[src/rtl/v2f_pkg.sv]
`default_nettype none
// ---------------------------------------------------------------------------
// v2f_pkg: shared types and helpers for the v2f sequential arithmetic cells.
// Rev 1.0
// ---------------------------------------------------------------------------
package v2f_pkg;

    localparam int MAX_WIDTH = 32;

    typedef enum logic [1:0] {
        IDLE = 2'd0,
        CALC = 2'd1,
        FIX  = 2'd2,
        DZ   = 2'd3
    } v2f_div_state_e;

    // Counter must hold WIDTH-1; never narrower than one bit.
    function automatic int cnt_width(input int width);
        return (width < 2) ? 1 : $clog2(width);
    endfunction

    function automatic logic [MAX_WIDTH-1:0] cond_neg(input logic [MAX_WIDTH-1:0] v,
                                                      input logic                 neg);
        return neg ? ('0 - v) : v;
    endfunction

endpackage
`default_nettype wire

[src/rtl/v2f_seq_div_step.sv]
`default_nettype none
// ---------------------------------------------------------------------------
// v2f_seq_div_step: one restoring-division iteration (shift, trial subtract).
// Rev 1.0
// ---------------------------------------------------------------------------
module v2f_seq_div_step #(
    parameter int WIDTH = 32
) (
    input  logic [WIDTH-1:0] i_rem,
    input  logic             i_dvd_bit,
    input  logic [WIDTH-1:0] i_dvs,
    output logic [WIDTH-1:0] o_rem,
    output logic             o_q_bit
);
    logic [WIDTH:0]   w_shifted;
    logic [WIDTH-1:0] w_diff;

    // When the trial subtract succeeds the true difference is below the
    // divisor, so the low WIDTH bits of the subtraction are exact.
    always_comb begin
        w_shifted = {i_rem, i_dvd_bit};
        w_diff    = w_shifted[WIDTH-1:0] - i_dvs;
        o_q_bit   = (w_shifted >= {1'b0, i_dvs});
        o_rem     = o_q_bit ? w_diff : w_shifted[WIDTH-1:0];
    end

endmodule
`default_nettype wire

[src/rtl/v2f_seq_div.sv]
`default_nettype none
// ---------------------------------------------------------------------------
// v2f_seq_div: multi-cycle restoring divider with START/DONE handshake.
// Remainder port R present only when V2F_SEQ_DIV_REM_EN is defined. Rev 1.0
// ---------------------------------------------------------------------------
module v2f_seq_div
    import v2f_pkg::*;
#(
    parameter int WIDTH  = 32,
    parameter int SIGNED = 0
) (
    input  logic             CLK,
    input  logic             ARST,
    input  logic             START,
    input  logic [WIDTH-1:0] A,
    input  logic [WIDTH-1:0] B,
    output logic             BUSY,
    output logic             DONE,
    output logic [WIDTH-1:0] Y,
    output logic             DIV0
`ifdef V2F_SEQ_DIV_REM_EN
    ,
    output logic [WIDTH-1:0] R
`endif
);
    localparam int               c_cnt_w    = cnt_width(WIDTH);
    localparam logic [c_cnt_w-1:0] c_cnt_init = c_cnt_w'(WIDTH - 1);

    v2f_div_state_e    state_q, state_d;
    logic [c_cnt_w-1:0] cnt_q, cnt_d;
    logic [WIDTH-1:0]  quo_q, quo_d;
    logic [WIDTH-1:0]  rem_q, rem_d;
    logic [WIDTH-1:0]  dvs_q, dvs_d;
    logic [WIDTH-1:0]  y_q, y_d;
    logic              negq_q, negq_d;
    logic              busy_q, busy_d;
    logic              done_q, done_d;
    logic              div0_q, div0_d;
`ifdef V2F_SEQ_DIV_REM_EN
    logic [WIDTH-1:0]  r_q, r_d;
    logic              negr_q, negr_d;
`endif

    logic             w_a_neg, w_b_neg;
    logic [WIDTH-1:0] w_a_abs, w_b_abs;
    logic [WIDTH-1:0] w_step_rem;
    logic             w_step_q;

    assign w_a_neg = (SIGNED != 0) && A[WIDTH-1];
    assign w_b_neg = (SIGNED != 0) && B[WIDTH-1];
    assign w_a_abs = WIDTH'(cond_neg(MAX_WIDTH'(A), w_a_neg));
    assign w_b_abs = WIDTH'(cond_neg(MAX_WIDTH'(B), w_b_neg));

    v2f_seq_div_step #(
        .WIDTH(WIDTH)
    ) u_step (
        .i_rem    (rem_q),
        .i_dvd_bit(quo_q[WIDTH-1]),
        .i_dvs    (dvs_q),
        .o_rem    (w_step_rem),
        .o_q_bit  (w_step_q)
    );

    always_comb begin
        state_d = state_q;
        cnt_d   = cnt_q;
        quo_d   = quo_q;
        rem_d   = rem_q;
        dvs_d   = dvs_q;
        y_d     = y_q;
        negq_d  = negq_q;
        busy_d  = busy_q;
        done_d  = 1'b0;
        div0_d  = div0_q;
`ifdef V2F_SEQ_DIV_REM_EN
        r_d     = r_q;
        negr_d  = negr_q;
`endif
        case (state_q)
            IDLE: begin
                // A request coinciding with the DONE pulse is dropped.
                if (START && !done_q) begin
                    if (B == '0) begin
                        quo_d   = A;
                        state_d = DZ;
                    end else begin
                        quo_d   = w_a_abs;
                        dvs_d   = w_b_abs;
                        rem_d   = '0;
                        cnt_d   = c_cnt_init;
                        negq_d  = w_a_neg ^ w_b_neg;
`ifdef V2F_SEQ_DIV_REM_EN
                        negr_d  = w_a_neg;
`endif
                        busy_d  = 1'b1;
                        state_d = CALC;
                    end
                end
            end
            CALC: begin
                quo_d = {quo_q[WIDTH-2:0], w_step_q};
                rem_d = w_step_rem;
                cnt_d = cnt_q - c_cnt_w'(1);
                if (cnt_q == '0) begin
                    state_d = FIX;
                end
            end
            FIX: begin
                y_d     = WIDTH'(cond_neg(MAX_WIDTH'(quo_q), negq_q));
`ifdef V2F_SEQ_DIV_REM_EN
                r_d     = WIDTH'(cond_neg(MAX_WIDTH'(rem_q), negr_q));
`endif
                done_d  = 1'b1;
                busy_d  = 1'b0;
                div0_d  = 1'b0;
                state_d = IDLE;
            end
            DZ: begin
                y_d     = '0;
`ifdef V2F_SEQ_DIV_REM_EN
                r_d     = quo_q;
`endif
                done_d  = 1'b1;
                busy_d  = 1'b0;
                div0_d  = 1'b1;
                state_d = IDLE;
            end
            default: state_d = IDLE;
        endcase
    end

    always_ff @(posedge CLK or posedge ARST) begin
        if (ARST) begin
            state_q <= IDLE;
            cnt_q   <= '0;
            quo_q   <= '0;
            rem_q   <= '0;
            dvs_q   <= '0;
            y_q     <= '0;
            negq_q  <= 1'b0;
            busy_q  <= 1'b0;
            done_q  <= 1'b0;
            div0_q  <= 1'b0;
`ifdef V2F_SEQ_DIV_REM_EN
            r_q     <= '0;
            negr_q  <= 1'b0;
`endif
        end else begin
            state_q <= state_d;
            cnt_q   <= cnt_d;
            quo_q   <= quo_d;
            rem_q   <= rem_d;
            dvs_q   <= dvs_d;
            y_q     <= y_d;
            negq_q  <= negq_d;
            busy_q  <= busy_d;
            done_q  <= done_d;
            div0_q  <= div0_d;
`ifdef V2F_SEQ_DIV_REM_EN
            r_q     <= r_d;
            negr_q  <= negr_d;
`endif
        end
    end

    assign BUSY = busy_q;
    assign DONE = done_q;
    assign Y    = y_q;
    assign DIV0 = div0_q;
`ifdef V2F_SEQ_DIV_REM_EN
    assign R    = r_q;
`endif

endmodule
`default_nettype wire

[config.mk]
export PLATFORM = asap7
export DESIGN_NAME = v2f_seq_div
export DESIGN_NICKNAME = d
export VERILOG_FILES = /design/src/rtl/v2f_pkg.sv /design/src/rtl/v2f_seq_div_step.sv /design/src/rtl/v2f_seq_div.sv
export SDC_FILE = /design/constraint.sdc
export NUM_CORES = 1
export LEC_CHECK = 0
export BUFFER_PORTS_ARGS = -buffer_cell BUFx2_ASAP7_75t_R
export CAP_MARGIN = 20
export CORE_AREA = 0.5 0.5 15.8 16
export CORNER = TC
export DETAILED_ROUTE_END_ITERATION = 8
export DIE_AREA = 0 0 16.3 16.5
export HOLD_SLACK_MARGIN = 8.0
export PLACE_DENSITY = 0.77
export SKIP_CTS_REPAIR_TIMING = 1
export SLEW_MARGIN = 20
export SYNTH_ARGS = -nofsm -noshare
export SYNTH_HDL_FRONTEND = slang
export SYNTH_SLANG_ARGS = --single-unit
[constraint.sdc]
# times in ps, capacitances in fF
create_clock -name CLK -period 573 [get_ports CLK]
set_clock_uncertainty 10 [all_clocks]
set_input_delay 114.6 -clock CLK [delete_from_list [all_inputs] [get_ports CLK]]
set_output_delay 114.6 -clock CLK [all_outputs]
set_load 1 [all_outputs]
==> metrics.yaml <==
status:
  outcome: "completed"
die:
  fp.dieH_um: 16.5
  initial_core_util_pct: 53.6
  io_pins: 102
  rows: 57
  core_um2: 234
  fp.dieW_um: 16.3
  die_area_um2: 269
routing:
  routed_wl_um: 2580
  drt_iter0_markers: 222
  drcViolationCount: 0
  vias: 9194
  dr.pass1.iters: 4
  postRouteAntennaNets: 0
  avgRoutedWirePerCell_um: 2.16
  avgViaCountPerCell: 7.72
critical_path:
  end_kind: "flip-flop"
  cp_max_fo: 6
  rr_worst_depth: 11
  startpoint_type: "flip-flop"
  cp.arrival_ps: 511
  r2r_start: "dvs_q[0]"
  startpoint: "dvs_q[0]"
  cp.required_ps: 627
  path_class: "flip-flop to flip-flop"
  worstReg2RegEnd: "rem_q[24]"
  rrSetupSlack_ps: 116
  endpoint: "rem_q[24]"
power_and_ir_drop:
  clkPwrFrac_pct: 15.0
  seq_power_share_pct: 32.3
  sw_frac_of_total_pct: 42.2
  power.switching_uw: 805
  irDropWorstVdd_uv: 4040
  intPower_mw: 1.10
  leakage_nw: 105
  combPwrFrac_pct: 52.7
  p_total_mw: 1.91
  power_density_nw_per_um2: 13000
final_layout:
  drive_gt1_share_pct: 37.3
  nets: 1132
  diodes: 0
  areaGrowthSynthToFinish_pct: 16.7
  mostFrequentLayoutCells: "138 x DFFASRHQNx1, 138 x TIEHIx1, 101 x BUFx2"
  utilization_pct: 62.6
sta:
  hold_viol: 0
  fin_ws_ps: 116
  rsz0062_at_grt: "false"
  slew_headroom_pct: 16.1
  setup_viol: 0
  fin_crit_sh_pct: 79.7
  maxSlewViolCount: 0
  finalSetupTns_ps: 0
  fmax_ghz: 2.19
  worst_pin_slew_ps: 268
  period_minus_slack_ps: 457
global_routing:
  grt_pass1_vias: 8346
  grt.overflow.total: 0
  grt_usage_pct: 11.9
  grt_pass1_wl_um: 4090
  grt_max_degree: 86
clocking:
  clockRootBuffer: "BUFx4"
  path_clk_slew_ps: 19
  clock_latency_ps: 87
  cts_sinks: 138
  cts_buffers: 17
  cts_buffer_depth: 2
  htreeDepth: 4
  cts_tree: "built"
synth:
  ys_seq_elements: 138
  synth_area_per_cell_um2: 0.150
  yosysUniqueCellTypes: 45
  synthFlopType: "DFFASRHQNx1"
  yosys.area_share.xor_xnor_pct: 8.51
  synth-warning-count: 1
  synth_top_cells_by_area: "DFFASRHQNx1 42%, NAND2x1 5.0%, XNOR2x2 4.6%"
  synth_top_area_share_pct: 41.6
  syn_inst: 838
  synth_fa_ha_area_share_pct: 1.43
  synth_area_leader_cell: "DFFASRHQNx1"
  synth_comb_area_leader: "compound AO/OA/AOI/OAI gates"
  synthArstFlopShare_pct: 100
  synth-simple-area-share_pct: 14.1
  seq_area_frac_synth_pct: 41.6
  synth_compound_area_share_pct: 28.6
  syn_area_um2: 126
placement:
  port_buffers: 101
  dp_slack_ps: 114
  hpwlAfterDp_um: 1800
  place_congestion: 0.564
run:
  max-cap-violations: 0
min_path:
  min-delay-path-class: "primary input to async pin"
==> state kept, by name, summed over array words and instances, names as in the netlist <==
| register | flops |
|---|---|
| state_q | 2 |
| rem_q | 32 |
| Y | 32 |
| quo_q | 32 |
| cnt_q | 5 |
| DONE | 1 |
| dvs_q | 32 |
| BUSY | 1 |
| DIV0 | 1 |
==> metrics by stage <==
stage / area, um^2 / hold slack, ps / cells
2_1_floorplan: 132 / 44.3 / 975
3_3_place_gp: 140 / 45.6 / 1159
3_5_place_dp: 140 / 46.1 / 1159
4_1_cts: 147 / 39.8 / 1191
5_1_grt: 147 / 36.4 / 1191
6_report: 147 / 36.3 / 1191
==> cell usage after synthesis, types with 6 or more instances <==
master         n
XOR2x2        23
AO32x1        29
XNOR2x1        7
AND3x1        27
NOR2x1         6
OA211x2       46
AO22x1         9
OR5x1          6
BUFx2         36
AO222x2        9
OA21x2        41
MAJx2         11
AO221x1        7
XNOR2x2       36
AO21x1        46
AND4x1         7
AND2x2        44
DFFASRHQNx1  138
NAND2x1       72
AO21x2        19
AND2x4         6
OAI22x1       33
INVx1         88
OR4x1          7
OR2x2          8
AOI21x1       41
==> final cells by class <==
class,instances,area (um^2)
multi-input combinational,569,66.0
sequential,138,52.3
tap,114,3.32
fill,1190,87.8
timing repair buffer,111,8.35
tie,138,6.04
inverter,89,3.97
clock buffer,17,3.37
clock inverter,15,3.19
==> layer usage <==
layer	share of wire, %	wire (um)	vias up	GRT usage, %
M1	-	-	3291	-
M2	35	912	5170	28.8
M3	50	1290	643	23.4
M4	12	298	87	3.49
M5	2.8	71	3	3.06
M6	0.19	5	0	0
M7	0	0	-	0
==> power groups by stage <==
| stage | Sequential (mW) | Clock (mW) | Combinational (mW) |
|---|---|---|---|
| final | 0.615 | 0.286 | 1.00 |
| after global routing | 0.625 | 0.298 | 1.05 |
| after floorplan | 0.596 | 0 | 0.904 |
| after global placement | 0.619 | 0 | 0.986 |
| after detailed placement | 0.620 | 0 | 0.995 |
| after CTS | 0.615 | 0.288 | 1.00 |
==> worst max-delay path, stage by stage (launching register included) <==
cell and delay, ps:
DFFASRHQNx1 66, INVx1 24, AND2x2 28, FAx1 26, MAJx2 37, MAJx2 33
AO211x2 31, AO21x1 37, AO21x1 45, AO221x1 40, XOR2x2 34, AO21x2 20
==> how the worst min path moves through the flow <==
stage                     start        to  slack [ps]
after global routing       A[0]  quo_q[0]          36
after floorplan            Y[0]      Y[0]          44
after CTS                  B[3]  dvs_q[3]          40
final                      ARST  quo_q[2]          36
after global placement    Y[12]     Y[12]          46
after detailed placement  Y[12]     Y[12]          46
==> cells by family (layout without fill, tap and decap cells) <==
family	after synthesis	in the layout
AO/OA/AOI/OAI	299	299
XOR/XNOR	66	66
adder cells (fa/ha/maj)	13	13
buffers and inverters	130	232
flip-flops	138	138
other	1	138
AND/OR/NAND/NOR	191	191
Note: power is estimated with default switching activity, not from simulation.
